File: src/rtl/rs485_pkg.sv
// Shared encodings and constants for the RS485 command receiver.
package rs485_pkg;

  typedef enum logic [1:0] {IDLE, START, DATA, STOP} bit_state_t;
  typedef enum logic [1:0] {P_ADDR, P_LO, P_HI} pkt_state_t;

  localparam logic FLAG_ADDR  = 1'b1;
  localparam logic FLAG_DATA  = 1'b0;
  localparam int   FRAME_BITS = 11;

  // A bit period shorter than two clocks cannot hold a mid-bit sample point.
  function automatic logic [7:0] eff_cpb(input logic [7:0] v);
    return (v < 8'd2) ? 8'd2 : v;
  endfunction

endpackage

File: src/rtl/rs485_frame_rx.sv
// Synchroniser and bit-level FSM: turns the raw line into 11-bit frames
// ({flag, data} plus a frame_ok or frame_err pulse on the stop-bit sample).
module rs485_frame_rx
  import rs485_pkg::*;
(
  input  logic       clk,
  input  logic       rst,
  input  logic       rx,
  input  logic [7:0] clk_per_bit,
  output logic [8:0] frame,
  output logic       frame_ok,
  output logic       frame_err,
  output logic       busy,
  output logic [7:0] cpb
);

  logic       rx_meta;
  logic       rx_s;
  bit_state_t state_q;
  bit_state_t state_d;
  logic [7:0] cnt;
  logic [7:0] cpb_l;
  logic [3:0] bit_idx;
  logic [8:0] shreg;
  logic       cnt_end;
  logic       cnt_mid;

  assign cnt_end = (cnt == cpb_l - 8'd1);
  assign cnt_mid = (cnt == ((cpb_l - 8'd1) >> 1));

  always_comb begin
    state_d = state_q;
    case (state_q)
      IDLE:    if (!rx_s) state_d = START;
      START:   if (cnt_mid) state_d = rx_s ? IDLE : DATA;
      DATA:    if (cnt_end && bit_idx == 4'(FRAME_BITS - 3)) state_d = STOP;
      STOP:    if (cnt_end) state_d = IDLE;
      default: state_d = IDLE;
    endcase
  end

  always_ff @(posedge clk) begin
    if (!rst) begin
      rx_meta <= 1'b1;
      rx_s    <= 1'b1;
      state_q <= IDLE;
      cnt     <= 8'd0;
      bit_idx <= 4'd0;
      cpb_l   <= 8'd2;
    end else begin
      rx_meta <= rx;
      rx_s    <= rx_meta;
      state_q <= state_d;
      case (state_q)
        IDLE: begin
          cnt     <= 8'd0;
          bit_idx <= 4'd0;
          if (!rx_s) cpb_l <= eff_cpb(clk_per_bit);
        end
        START: cnt <= cnt_mid ? 8'd0 : cnt + 8'd1;
        DATA: begin
          if (cnt_end) begin
            cnt     <= 8'd0;
            bit_idx <= bit_idx + 4'd1;
          end else begin
            cnt <= cnt + 8'd1;
          end
        end
        STOP:    cnt <= cnt_end ? 8'd0 : cnt + 8'd1;
        default: cnt <= 8'd0;
      endcase
    end
  end

  // LSB arrives first, so bits enter at the top; the flag ends up in bit 8.
  always_ff @(posedge clk) begin
    if (state_q == DATA && cnt_end) shreg <= {rx_s, shreg[8:1]};
  end

  assign frame     = shreg;
  assign frame_ok  = (state_q == STOP) && cnt_end && rx_s;
  assign frame_err = (state_q == STOP) && cnt_end && !rx_s;
  assign busy      = (state_q != IDLE);
  assign cpb       = cpb_l;

endmodule

File: src/rtl/rs485_cmd_receiver.sv
// RS485 addressed command receiver: address frame, lo byte, hi byte -> cmd_word.
// Optional RS485_RX_TIMEOUT_EN drops a partial packet after TIMEOUT_BITS idle bit times.
module rs485_cmd_receiver
  import rs485_pkg::*;
#(
  parameter int TIMEOUT_BITS = 22
) (
  input  logic        clk,
  input  logic        rst,
  input  logic        rx,
  input  logic [7:0]  clk_per_bit,
  input  logic [7:0]  slave_addr,
  output logic [15:0] cmd_word,
  output logic        cmd_valid,
  output logic        addr_match,
  output logic        frame_err,
  output logic        busy
);

  logic [8:0] frame;
  logic       f_ok;
  logic       f_err;
  logic [7:0] cpb;
  pkt_state_t pkt_q;
  pkt_state_t pkt_d;
  logic [7:0] lo_byte;
  logic       is_match;
  logic       is_cmd;
  logic       is_lo;
  logic       tmo_hit;

  rs485_frame_rx u_frame_rx (
    .clk         (clk),
    .rst         (rst),
    .rx          (rx),
    .clk_per_bit (clk_per_bit),
    .frame       (frame),
    .frame_ok    (f_ok),
    .frame_err   (f_err),
    .busy        (busy),
    .cpb         (cpb)
  );

`ifdef RS485_RX_TIMEOUT_EN
  logic [15:0] tmo_cnt;
  logic [15:0] tmo_lim;

  assign tmo_lim = 16'(TIMEOUT_BITS) * {8'd0, cpb};
  assign tmo_hit = (pkt_q != P_ADDR) && !busy && (tmo_cnt == tmo_lim - 16'd1);

  // Idle time only accumulates between frames of a partially received packet.
  always_ff @(posedge clk) begin
    if (!rst || pkt_q == P_ADDR || busy) tmo_cnt <= 16'd0;
    else                                 tmo_cnt <= tmo_cnt + 16'd1;
  end
`else
  logic unused_cfg;
  assign unused_cfg = (TIMEOUT_BITS == 0) ^ (^cpb);
  assign tmo_hit    = 1'b0;
`endif

  assign is_match = f_ok && (frame[8] == FLAG_ADDR) && (frame[7:0] == slave_addr);
  assign is_lo    = f_ok && (frame[8] == FLAG_DATA) && (pkt_q == P_LO);
  assign is_cmd   = f_ok && (frame[8] == FLAG_DATA) && (pkt_q == P_HI);

  always_comb begin
    pkt_d = pkt_q;
    if (f_err) begin
      pkt_d = P_ADDR;
    end else if (f_ok) begin
      if (frame[8] == FLAG_ADDR) begin
        pkt_d = is_match ? P_LO : P_ADDR;
      end else begin
        case (pkt_q)
          P_LO:    pkt_d = P_HI;
          P_HI:    pkt_d = P_ADDR;
          default: pkt_d = P_ADDR;
        endcase
      end
    end else if (tmo_hit) begin
      pkt_d = P_ADDR;
    end
  end

  always_ff @(posedge clk) begin
    if (!rst) begin
      pkt_q      <= P_ADDR;
      addr_match <= 1'b0;
      cmd_valid  <= 1'b0;
      frame_err  <= 1'b0;
      cmd_word   <= 16'd0;
    end else begin
      pkt_q      <= pkt_d;
      addr_match <= is_match;
      cmd_valid  <= is_cmd;
      frame_err  <= f_err;
      if (is_cmd) cmd_word <= {frame[7:0], lo_byte};
    end
  end

  always_ff @(posedge clk) begin
    if (is_lo) lo_byte <= frame[7:0];
  end

endmodule

File: config.mk
export PLATFORM = ihp-sg13g2
export DESIGN_NAME = rs485_cmd_receiver
export DESIGN_NICKNAME = d
export VERILOG_FILES = /design/src/rtl/rs485_pkg.sv /design/src/rtl/rs485_frame_rx.sv /design/src/rtl/rs485_cmd_receiver.sv
export SDC_FILE = /design/constraint.sdc
export NUM_CORES = 1
export LEC_CHECK = 0
export BUFFER_PORTS_ARGS = -buffer_cell sg13g2_buf_2
export CORE_ASPECT_RATIO = 1.25
export CORE_UTILIZATION = 50
export CTS_BUF_LIST = sg13g2_buf_4 sg13g2_buf_8 sg13g2_buf_16
export DETAILED_ROUTE_END_ITERATION = 8
export PLACE_DENSITY = 0.76
export SYNTH_ARGS = -nofsm -noshare
export SYNTH_HDL_FRONTEND = slang
export SYNTH_HIERARCHICAL = 1
export SYNTH_SLANG_ARGS = --single-unit
File: constraint.sdc
create_clock -name clk -period 2 [get_ports clk]
set_input_delay 0.1 -clock clk [delete_from_list [all_inputs] [get_ports clk]]
set_output_delay 0.1 -clock clk [all_outputs]
set_load 0.005 [all_outputs]
# --- Yosys cells after proc, flatten, opt, wreduce, memory -nomap -nowiden ---
# Index checks and enable logic that the tools add are counted.
totals:
  latchBits: 0
  word_cells: 69
  romBits: 0
  n_memories: 0
  mem_bits_rw: 0
  regBits: 62
  inputBits: 19
op_classes:
  bitwise: 3
  n_eq_ne: 14
  n_addsub: 3
  mul: 0
  div_mod_pow: 0
  magnitude_cmp: 1
  n_shift: 0
  n_mux: 16
  n_reduce_logical: 19
ops:
  columns: ["operator", "count"]
  rows:
  - ["8-bit 2-to-1 mux", 3]
  - ["8-bit one-hot mux with 3 select lines", 1]
  - ["8-bit == test", 2]
  - ["2-bit 2-to-1 mux", 8]
  - ["1-bit logical AND", 10]
  - ["8-bit by 1-bit adder with 8-bit output (second input constant)", 1]
  - ["8-bit by 7-bit == test with 1-bit output", 1]
  - ["8-bit by 2-bit < comparator with 1-bit output (second input constant)", 1]
  - ["2-bit by 1-bit != test with 1-bit output (second input constant)", 4]
  - ["2-bit one-hot mux with 4 select lines", 1]
  - ["4-bit one-hot mux with 2 select lines", 1]
  - ["8-bit by 1-bit subtractor with 8-bit output (second input constant)", 1]
  - ["2-bit == test (second input constant)", 3]
  - ["4-bit by 1-bit adder with 4-bit output (second input constant)", 1]
  - ["2-bit by 1-bit == test with 1-bit output (second input constant)", 2]
  - ["4-bit == test (second input constant)", 1]
  - ["4-bit 2-to-1 mux", 1]
  - ["2-bit AND reduction", 2]
  - ["4-bit AND reduction", 1]
  - ["2-bit nonzero test", 2]
  - ["2-bit OR reduction", 2]
  - ["1-bit inverter", 3]
  - ["2-bit zero test", 1]
  - ["2-bit != test (second input constant)", 1]
  - ["other kinds (2)", 2]

# --- Depth between registers and ports, before layout ---
# Gate-level depths: netlist of run 1.
logic_depth:
  ltp_word: 9
  depth_mapped: 13
  mapped_depth_nobuf: 11

# --- Modules after synthesis ---
# Netlist of run 1, hierarchy kept.
by_module_without_submodules:
  columns: ["module", "area_each_um2", "seq_area_each_um2", "instances", "cells_each"]
  rows:
  - ["rs485_frame_rx", 3644.9, 1616.6, 1, 222]
  - ["rs485_cmd_receiver", 2433.1, 1420.7, 1, 117]

# --- Worst setup path after synthesis of run 1 ---
# Ideal clock, no wire load.
synth_path:
  kind: "flip-flop to flip-flop"
  from: "register u_frame_rx.cpb_l[0] (netlist: u_frame_rx/cpb[0])"
  to: "register cmd_word[10]"
  period_less_slack_ns: 2.023
  t_required_ns: 1.868
  slack_ns: -0.023
  path_buffers: 2
  setup_time_ns: 0.132
  stages_incl_launch_ff: 14
  arrival_time_ns: 1.892
  cell_sequence: "dfrbpq_1 buf_8 nor4_2 and2_1 xor2_1 a221oi_1 nor3_1 nand3_1 nor2_1 inv_4 nor4_2 buf_8 nand2b_1 a21oi_2"
synth_between:
  elab_chain_cells: 6
synth_lines:
  columns: ["element", "line", "rtl"]
  rows:
  - ["start: declaration", "rs485_frame_rx.sv:22", "logic [7:0] cpb_l;"]
  - ["start signal: assignment", "rs485_frame_rx.sv:58", "if (!rx_s) cpb_l <= eff_cpb(clk_per_bit);"]
  - ["8-bit by 1-bit subtractor with 8-bit output", "rs485_frame_rx.sv:28", "assign cnt_end = (cnt == cpb_l - 8'd1);"]
  - ["8-bit == test", "rs485_frame_rx.sv:28", null]
  - ["1-bit logical AND (2 in series)", "rs485_frame_rx.sv:81", "assign frame_ok = (state_q == STOP) && cnt_end && rx_s;"]
  - ["via f_ok", "rs485_cmd_receiver.sv:21", "logic f_ok;"]
  - ["1-bit logical AND (2 in series)", "rs485_cmd_receiver.sv:64", "assign is_cmd = f_ok && (frame[8] == FLAG_DATA) && (pkt_q == P_HI);"]
  - ["end signal: assignment", "rs485_cmd_receiver.sv:97", "if (is_cmd) cmd_word <= {frame[7:0], lo_byte};"]
  - ["end: declaration", "rs485_cmd_receiver.sv:13", "output logic [15:0] cmd_word,"]
# The timed path passes the listed nets, and every way through them passes these cells.
# A chain may end at the register's enable or synchronous reset.

# --- Final worst setup path of run 1 ---
layout_path:
  from: "register u_frame_rx.cpb_l[0] (netlist: u_frame_rx/cpb[0])"
  to: "register cmd_word[8]"
# Same word-level chain as after synthesis.

==> results of run 1 <==
-- sequential cells by signal, summed over array words and instances, names as in the netlist --
name / count
addr_match: 1
cmd_valid: 1
cmd_word: 16
frame_err: 1
lo_byte: 8
pkt_q: 2
u_frame_rx/bit_idx: 4
u_frame_rx/cnt: 8
u_frame_rx/cpb: 8
u_frame_rx/frame: 9
u_frame_rx/rx_meta: 1
u_frame_rx/rx_s: 1
u_frame_rx/state_q: 2
-- synth_stat cells --
library cell,n
and2_1,10
nand3b_1,2
or4_1,3
buf_1,9
buf_8,5
nor2b_1,6
nand3_1,8
xnor2_1,17
a221oi_1,2
nor4_2,4
xor2_1,11
a22oi_1,5
buf_4,2
and3_1,2
nand2b_1,27
nor2_1,17
nor2_2,9
or2_1,1
nor4_1,5
a21oi_1,23
dfrbpq_1,62
nand2_2,9
o21ai_1,9
a21oi_2,9
nand4_1,4
mux2_1,23
nor3_1,4
inv_4,2
mux4_1,1
a21o_1,1
tiehi,2
nand2_1,34
inv_1,11
-- stage by stage --
step	utilization (%)	power (mW)
2_1_floorplan	-	1.78
3_3_place_gp	59.2	1.81
3_5_place_dp	59.2	1.81
4_1_cts	67.3	3.50
5_1_grt	68.0	3.58
6_report	68.0	3.48
-- cell families (layout without fill, tap and decap cells) --
| kind of cell | after synthesis | in the layout | synth area share, % |
|---|---|---|---|
| AOI/OAI and AO/OA | 49 | 49 | 8.50 |
| muxes | 24 | 24 | 7.49 |
| DFF | 62 | 62 | 50.0 |
| and+or+nand+nor | 145 | 145 | 22.3 |
| other | 2 | 62 | 0.239 |
| xor gates and xnor gates | 28 | 28 | 6.69 |
| buffers and inverters | 29 | 130 | 4.84 |
-- path summary, 6_finish.rpt --
| path | slack, ns | start | cells after the start | to |
|---|---|---|---|---|
| max | 0.13 | u_frame_rx/cpb[0] | 14 | cmd_word[8] |
| min | 0.02 | slave_addr[5] | 6 | addr_match |
| max reg2reg | 0.13 | u_frame_rx/cpb[0] | 14 | cmd_word[8] |
| min reg2reg | 0.27 | u_frame_rx/rx_meta | 1 | u_frame_rx/rx_s |
-- placed cells by master, fill, tap and decap left out, drive strengths merged, types with 2 or more instances in the layout --
master | netlist | routed
a21oi | 32 | 32
a221oi | 2 | 2
a22oi | 5 | 5
and2 | 10 | 10
and3 | 2 | 2
buf | 16 | 103
dfrbpq | 62 | 62
dlygate4sd3 | 0 | 12
inv | 13 | 15
mux2 | 23 | 23
nand2 | 43 | 43
nand2b | 27 | 27
nand3 | 8 | 8
nand3b | 2 | 2
nand4 | 4 | 4
nor2 | 26 | 26
nor2b | 6 | 6
nor3 | 4 | 4
nor4 | 9 | 9
o21ai | 9 | 9
or4 | 3 | 3
tiehi | 2 | 62
xnor2 | 17 | 17
xor2 | 11 | 11
-- critical path, cell delays in order, from the launching register on --
cell and delay (ns):
dfrbpq_2 0.19, nor4_2 0.18, and2_2 0.17, xor2_1 0.11
a221oi_1 0.12, nor3_2 0.11, nand3_1 0.12, nor2_2 0.09
buf_2 0.10, inv_4 0.03, nor4_2 0.16, buf_8 0.12
buf_4 0.12, nand2b_1 0.09, a21oi_2 0.06
-- power by group through the flow --
stage | Clock [mW] | Combinational, mW | Sequential (mW)
2_1_floorplan | 0 | 0.0718 | 1.70
5_1_grt | 1.75 | 0.142 | 1.69
4_1_cts | 1.69 | 0.122 | 1.69
3_5_place_dp | 0 | 0.107 | 1.70
3_3_place_gp | 0 | 0.105 | 1.70
6_report | 1.67 | 0.127 | 1.69
-- layout make-up --
cell class / instances / area, um2 / share of cell area (%)
sequential: 62 / 3040 / 37.8
timing repair buffer: 98 / 960 / 11.9
inverter: 13 / 81.6 / 1.01
clock inverter: 2 / 10.9 / 0.135
tie: 62 / 450 / 5.59
clock buffer: 17 / 740 / 9.19
multi-input combinational: 246 / 2770 / 34.4
-- layer usage --
metal	wire length [um]	vias to the layer above
Metal5	0	-
Metal4	264	0
Metal3	3630	51
Metal2	6300	1111
Metal1	-	1460
-- repair_timing --
action                                 CTS  global route
gates resized for setup                  2            14
hold buffers                            12             0
pin swaps                                0             7
setup buffers                            0             3
setup endpoints to repair                6            20
endpoints found under the hold margin   15             0
==> out/qor.csv, run 1 <==
metric,value,unit
global-route wire length before repair,16700,um
max_cap viols,0,
GR Layer Usage Metal2,21.2,%
post-place instance area,7010,um2
die area,21100,um2
fin. max-slew vios,0,
residual DRC count,0,
initial antenna violation count,0,
Lkg Pwr,293,nW
Layout area overhead,32.5,%
Syn. warnings,4,
DIE WIDTH,134,um
port bufs,38,
Core Box Area,11800,um2
fill count,559,
dpl cells,466,
initial drt markers,202,
clk slew on worst S/H paths,0.03,ns
wire per inst,20.4,um
max-fanout violation count,1,
Top Usage Layer GRT,Metal2,
CP arrival,2.21,ns
Routed Antenna Nets,0,
Ports,39,
sequential power share,48.5,%
Final min period,1.87,ns
Die Y,158,um
Placer Congestion,0.467,
leading area contributor after synthesis,dfrbpq_1,
Clock Latency Late Sink,0.46,ns
Sw Share,14.8,%
clock share of power,47.9,%
DRT Pass-1 Iters,4,
Worst IR Drop VDD,0.00440,V
Synth cell types,33,
crit-path max FO,8,
ratio of cells with drive above 1 in the final layout,22.4,%
ranking of synthesized cells by area,"dfrbpq_1 50%, mux2_1 6.9%, nand2_1 4.1%",
"flops & latches, synth",62,
switching pwr,0.516,mW
Starting Density,51.3,%
antenna cell count,0,
Vias,2622,
Synth Cell Area,6080,um2
Tap Count,0,
Final Worst Setup Slack,0.125,ns
"Hold Vio Cnt, Final",0,
Rows,32,
Fmax achieved,533,MHz
final instance area,8060,um2
"Seq/Total Area, Yosys",50.0,%
Tcrit/Tclk final,93.7,%
global routing usage on Metal4,0,%
TNS Setup,0,ns
largest net degree at the start of global routing,17,
Startpoint Class,register,
Longest Clk Path Bufs,2,
syn_area_per_cell,17.9,um2
HPWL after detailed placement,7850,um
clock skew,0.00853,ns
vias in the first global route,2660,
H-tree Lvls,4,
pwr dens,432,nW/um2
"non-filler cells, final",500,
GR Util All Layers,7.23,%
share of the synthesized area in the top cell type,50.0,%
clock sinks,62,
worst-margin pin slew,0.344,ns
RSZ-0062 raised after global routing,yes,
Routed WL,10200,um
CTS buffer count,17,
outcome,finished with violations,
CP required,2.34,ns
Synth Instances,339,
Min-Delay Path Class,in -> reg,
CTS root buf,buf_4,
Setup-failing EPs final,0,
Final nets,519,
Worst Hold Margin,0.0202,ns
failing checks,fanout limit,
setup slack after placement,-0.00323,ns
CP Class,reg -> reg,
Metal3 GRT Util,9.33,%
"Remaining Overflow, GRT",0,
DR vias/cell,5.24,
CTS tree,built,
Comb pwr share,3.6,%
Setup crit end kind,register,
P_int,2.97,mW
Rel. slew slack,86.3,%
Power figures use the tool's default switching activity.
==> inputs of run 2 (changes only) <==
CORE_MARGIN = 22   (was unset)
MAX_ROUTING_LAYER = Metal4   (was unset)
==> out/qor.csv, run 2 (synthesis results as in run 1) <==
metric,value,unit
TNS Setup,0,ns
clock skew,0.00734,ns
Layout area overhead,31.9,%
Ports,39,
largest net degree at the start of global routing,17,
GR Util All Layers,8.66,%
failing checks,fanout limit,
Tcrit/Tclk final,96.8,%
Rel. slew slack,86.9,%
ratio of cells with drive above 1 in the final layout,21.7,%
total power,3.48,mW
CTS tree,built,
DR vias/cell,5.37,
port bufs,38,
wire per inst,21.3,um
Longest Clk Path Bufs,2,
Crit. Startpoint,u_frame_rx/cpb[1],
Rows,32,
CTS buffer count,17,
"Remaining Overflow, GRT",0,
CTS root buf,buf_4,
Worst IR Drop VDD,0.00483,V
reg2reg start,u_frame_rx/cpb[1],
max-fanout violation count,1,
Final min period,1.94,ns
Routed WL,10400,um
Tap Count,0,
WL Metal4,289,um
most frequent cells in the layout,"62 x tiehi, 57 x dfrbpq_1, 40 x buf_2",
fin. max-slew vios,0,
residual DRC count,0,
Hold Crit Start,slave_addr[3],
Reg area,3050,um2
crit-path max FO,8,
Die Y,167,um
post-place instance area,6870,um2
clk slew on worst S/H paths,0.03,ns
"Hold Vio Cnt, Final",0,
initial antenna violation count,0,
Setup-failing EPs final,0,
multi-input combinational cell area,2770,um2
Final Worst Setup Slack,0.0646,ns
RSZ-0062 raised after global routing,yes,
antenna cell count,0,
Worst Hold Margin,0.00919,ns
CP arrival,2.26,ns
max_cap viols,0,
HPWL after detailed placement,7640,um
max layer used,Metal4,
Min-Delay Path Class,in -> reg,
Lkg Pwr,300,nW
CP Class,reg -> reg,
Metal3 wire length,3930,um
global-route wire length before repair,16400,um
max reg flops,16,
CP required,2.33,ns
worst-margin pin slew,0.328,ns
Routed Antenna Nets,0,
setup slack after placement,-0.135,ns
final instance area,8020,um2
Fmax achieved,517,MHz
Starting Density,51.1,%
Core Box Area,11900,um2
fill count,564,
DIE WIDTH,143,um
DRT Pass-1 Iters,4,
Metal2 WL,6210,um
Placer Congestion,0.641,
die area,23900,um2
"non-filler cells, final",489,
Startpoint Class,register,
H-tree Lvls,4,
Final nets,508,
"Core Util, Final",67.4,%
Largest Register,cmd_word,
pwr dens,434,nW/um2
initial drt markers,121,
"commonest non-fill, non-tap cell in the layout",tiehi,
outcome,finished with violations,
dpl cells,449,
Vias,2628,
Setup crit end kind,register,
vias in the first global route,2641,
clock sinks,62,
Clock Latency Late Sink,0.46,ns
run 2: layer usage:
layer   GRT usage, %  vias up
Metal1             -     1433
Metal5             -        -
Metal3          8.34       55
Metal4         0.136        0
Metal2          17.6     1140
run 2: area by class of cell:
type / count / area share [%]
sequential: 62 / 38.0
tie: 62 / 5.61
multi-input combinational: 246 / 34.5
clock buffer: 17 / 9.23
clock inverter: 2 / 0.136
inverter: 13 / 1.02
timing repair buffer: 87 / 11.5
run 2: path summary, 6_finish.rpt:
path / endpoint / slack, ns / depth (start not counted)
worst max-delay path: cmd_word[8] / 0.06 / 13
worst min-delay path: addr_match / 0.009 / 5
worst max register to register: cmd_word[8] / 0.06 / 13
worst min register to register: u_frame_rx/rx_s / 0.27 / 1
run 2: what timing repair did:
action / in CTS / in global routing
pin swaps: 3 / 7
resized for setup: 3 / 13
setup buffers: 0 / 2
hold buffers: 19 / 0
hold endpoints to repair: 17 / 0
setup endpoints to repair: 2 / 27
run 2: critical path, stage by stage (launching register included):
cell and delay, ns:
dfrbpq_2 0.22, nor4_2 0.17, and2_2 0.17, xor2_1 0.13, a221oi_1 0.13, nor3_2 0.13, nand3_1 0.14, nor2_2 0.14
inv_4 0.05, nor4_2 0.16, buf_8 0.12, buf_4 0.11, nand2b_1 0.09, a21oi_2 0.06
run 2: where the power goes:
part | switching (mW) | internal [mW]
sequential | 0.00764 | 1.68
clock | 0.433 | 1.22
combinational | 0.0675 | 0.0632
total | 0.509 | 2.97
==> inputs of run 3 (changes only) <==
CAP_MARGIN = 20   (was unset)
PLACE_DENSITY = 0.73   (was 0.76)
clock period = 2.3 ns   (was 2 ns; I/O delays follow)
==> out/qor.csv, run 3 (synthesis results as in run 1) <==
metric,value,unit
outcome,finished with violations,
failing checks,fanout limit,
CP Class,reg -> reg,
Core Box Area,11900,um2
Min-Delay Path Class,in -> reg,
Placer Congestion,0.634,
Setup-failing EPs final,0,
vias in the first global route,2598,
ratio of cells with drive above 1 in the final layout,19.2,%
Tap Count,0,
Ports,39,
RSZ-0062 raised after global routing,no,
TNS Setup,0,ns
Routed WL,10200,um
max layer used,Metal4,
setup slack after placement,0.101,ns
Worst IR Drop VDD,0.0105,V
Fmax achieved,473,MHz
Routed Antenna Nets,0,
Rows,32,
initial drt markers,109,
"Hold Vio Cnt, Final",0,
CTS buffer count,17,
port bufs,38,
wire per inst,21.3,um
dpl cells,439,
clk slew on worst S/H paths,0.03,ns
most frequent cells in the layout,"62 x dfrbpq_1, 62 x tiehi, 40 x buf_2",
total power,3.02,mW
GR Util All Layers,8.64,%
Setup crit end kind,register,
fin. max-slew vios,0,
Lkg Pwr,307,nW
WL Metal4,233,um
Startpoint Class,register,
"non-filler cells, final",478,
Final Worst Setup Slack,0.186,ns
r2r setup slk,0.19,ns
HPWL after detailed placement,7550,um
Crit. Startpoint,u_frame_rx/cpb[1],
Clock Latency Late Sink,0.46,ns
die area,23900,um2
max-fanout violation count,1,
global-route wire length before repair,16400,um
Largest Register,cmd_word,
largest net degree at the start of global routing,17,
"Core Util, Final",66.0,%
CTS tree,built,
initial antenna violation count,0,
H-tree Lvls,4,
Max stage delay on crit path,0.29,ns
Tcrit/Tclk final,91.9,%
CTS root buf,buf_4,
clock skew,0.00621,ns
Hold Crit Start,clk_per_bit[1],
"Remaining Overflow, GRT",0,
CP max stage cell,or4_1,
Longest Clk Path Bufs,2,
Layout area overhead,29.3,%
Final min period,2.11,ns
Die Y,167,um
max_cap viols,0,
DIE WIDTH,143,um
DR vias/cell,5.31,
DRT Pass-1 Iters,4,
crit path cell chain,"buf_1, or4_1, nor4_2, a221oi_1, nor3_1, nand3_1, nor2_2, inv_4, nor4_2, buf_8, buf_2, nand2b_1, a21oi_2",
clock sinks,62,
Vias,2537,
residual DRC count,0,
CP required,2.63,ns
crit-path max FO,8,
pwr dens,384,nW/um2
Metal3 wire length,3920,um
Rel. slew slack,86.1,%
worst-margin pin slew,0.348,ns
Final nets,497,
reg2reg start,u_frame_rx/cpb[1],
antenna cell count,0,
max reg flops,16,
CP arrival,2.44,ns
Starting Density,51.1,%
Metal2 WL,6020,um
Most common cell on crit path,nor4_2,
## run 3: cell types whose count changed in the layout (fill, tap and decap cells not counted), sizes merged
cell and delta:
dlygate4sd3 -1, buf -10
## run 3: cell type report
class,instances,area (um2)
Multi-Input combinational cell,246,2740
Sequential cell,62,3040
Tie cell,62,450
Clock inverter,2,10.9
Fill cell,572,4040
Clock buffer,17,740
Timing Repair Buffer,76,804
Inverter,13,81.6
## run 3: path summary, 6_finish.rpt
check                       to  cells after the start
max reg2reg        cmd_word[4]                     13
min reg2reg    u_frame_rx/rx_s                      1
max                cmd_word[4]                     13
min          u_frame_rx/cpb[0]                      5
## run 3: where the power goes
group          internal, mW  switching, mW
logic                0.0505         0.0560
clock network          1.06          0.381
registers              1.46        0.00669
total                  2.58          0.444
## run 3: per-layer routing
metal   vias up  global-route usage [%]
Metal5        -                       -
Metal4        0                       0
Metal3       40                    8.69
Metal2     1089                    17.2
Metal1     1408                       -
## run 3: repair_timing
action / 4_1_cts / 5_1_grt
resized for setup: 0 / 1
setup buffers: 0 / 2
endpoints found under the hold margin: 19 / 0
setup endpoints to repair: 0 / 12
hold buffers: 18 / 0
## run 3: per-stage QoR
stage | hold WS, ns | cell area (um2)
global route | 0.0347 | 7860
CTS | 0.0262 | 7840
global placement | 0.257 | 6800
finish | 0.0505 | 7860
floorplan | 0.180 | 6510
detailed placement | 0.259 | 6800
## run 3: worst max-delay path: cells and delay by family, from the launching register on
family,cells,cell delay [ns]
compound gates,2,0.16
buf+inv,4,0.44
flops,1,0.19
simple gates,7,1.20
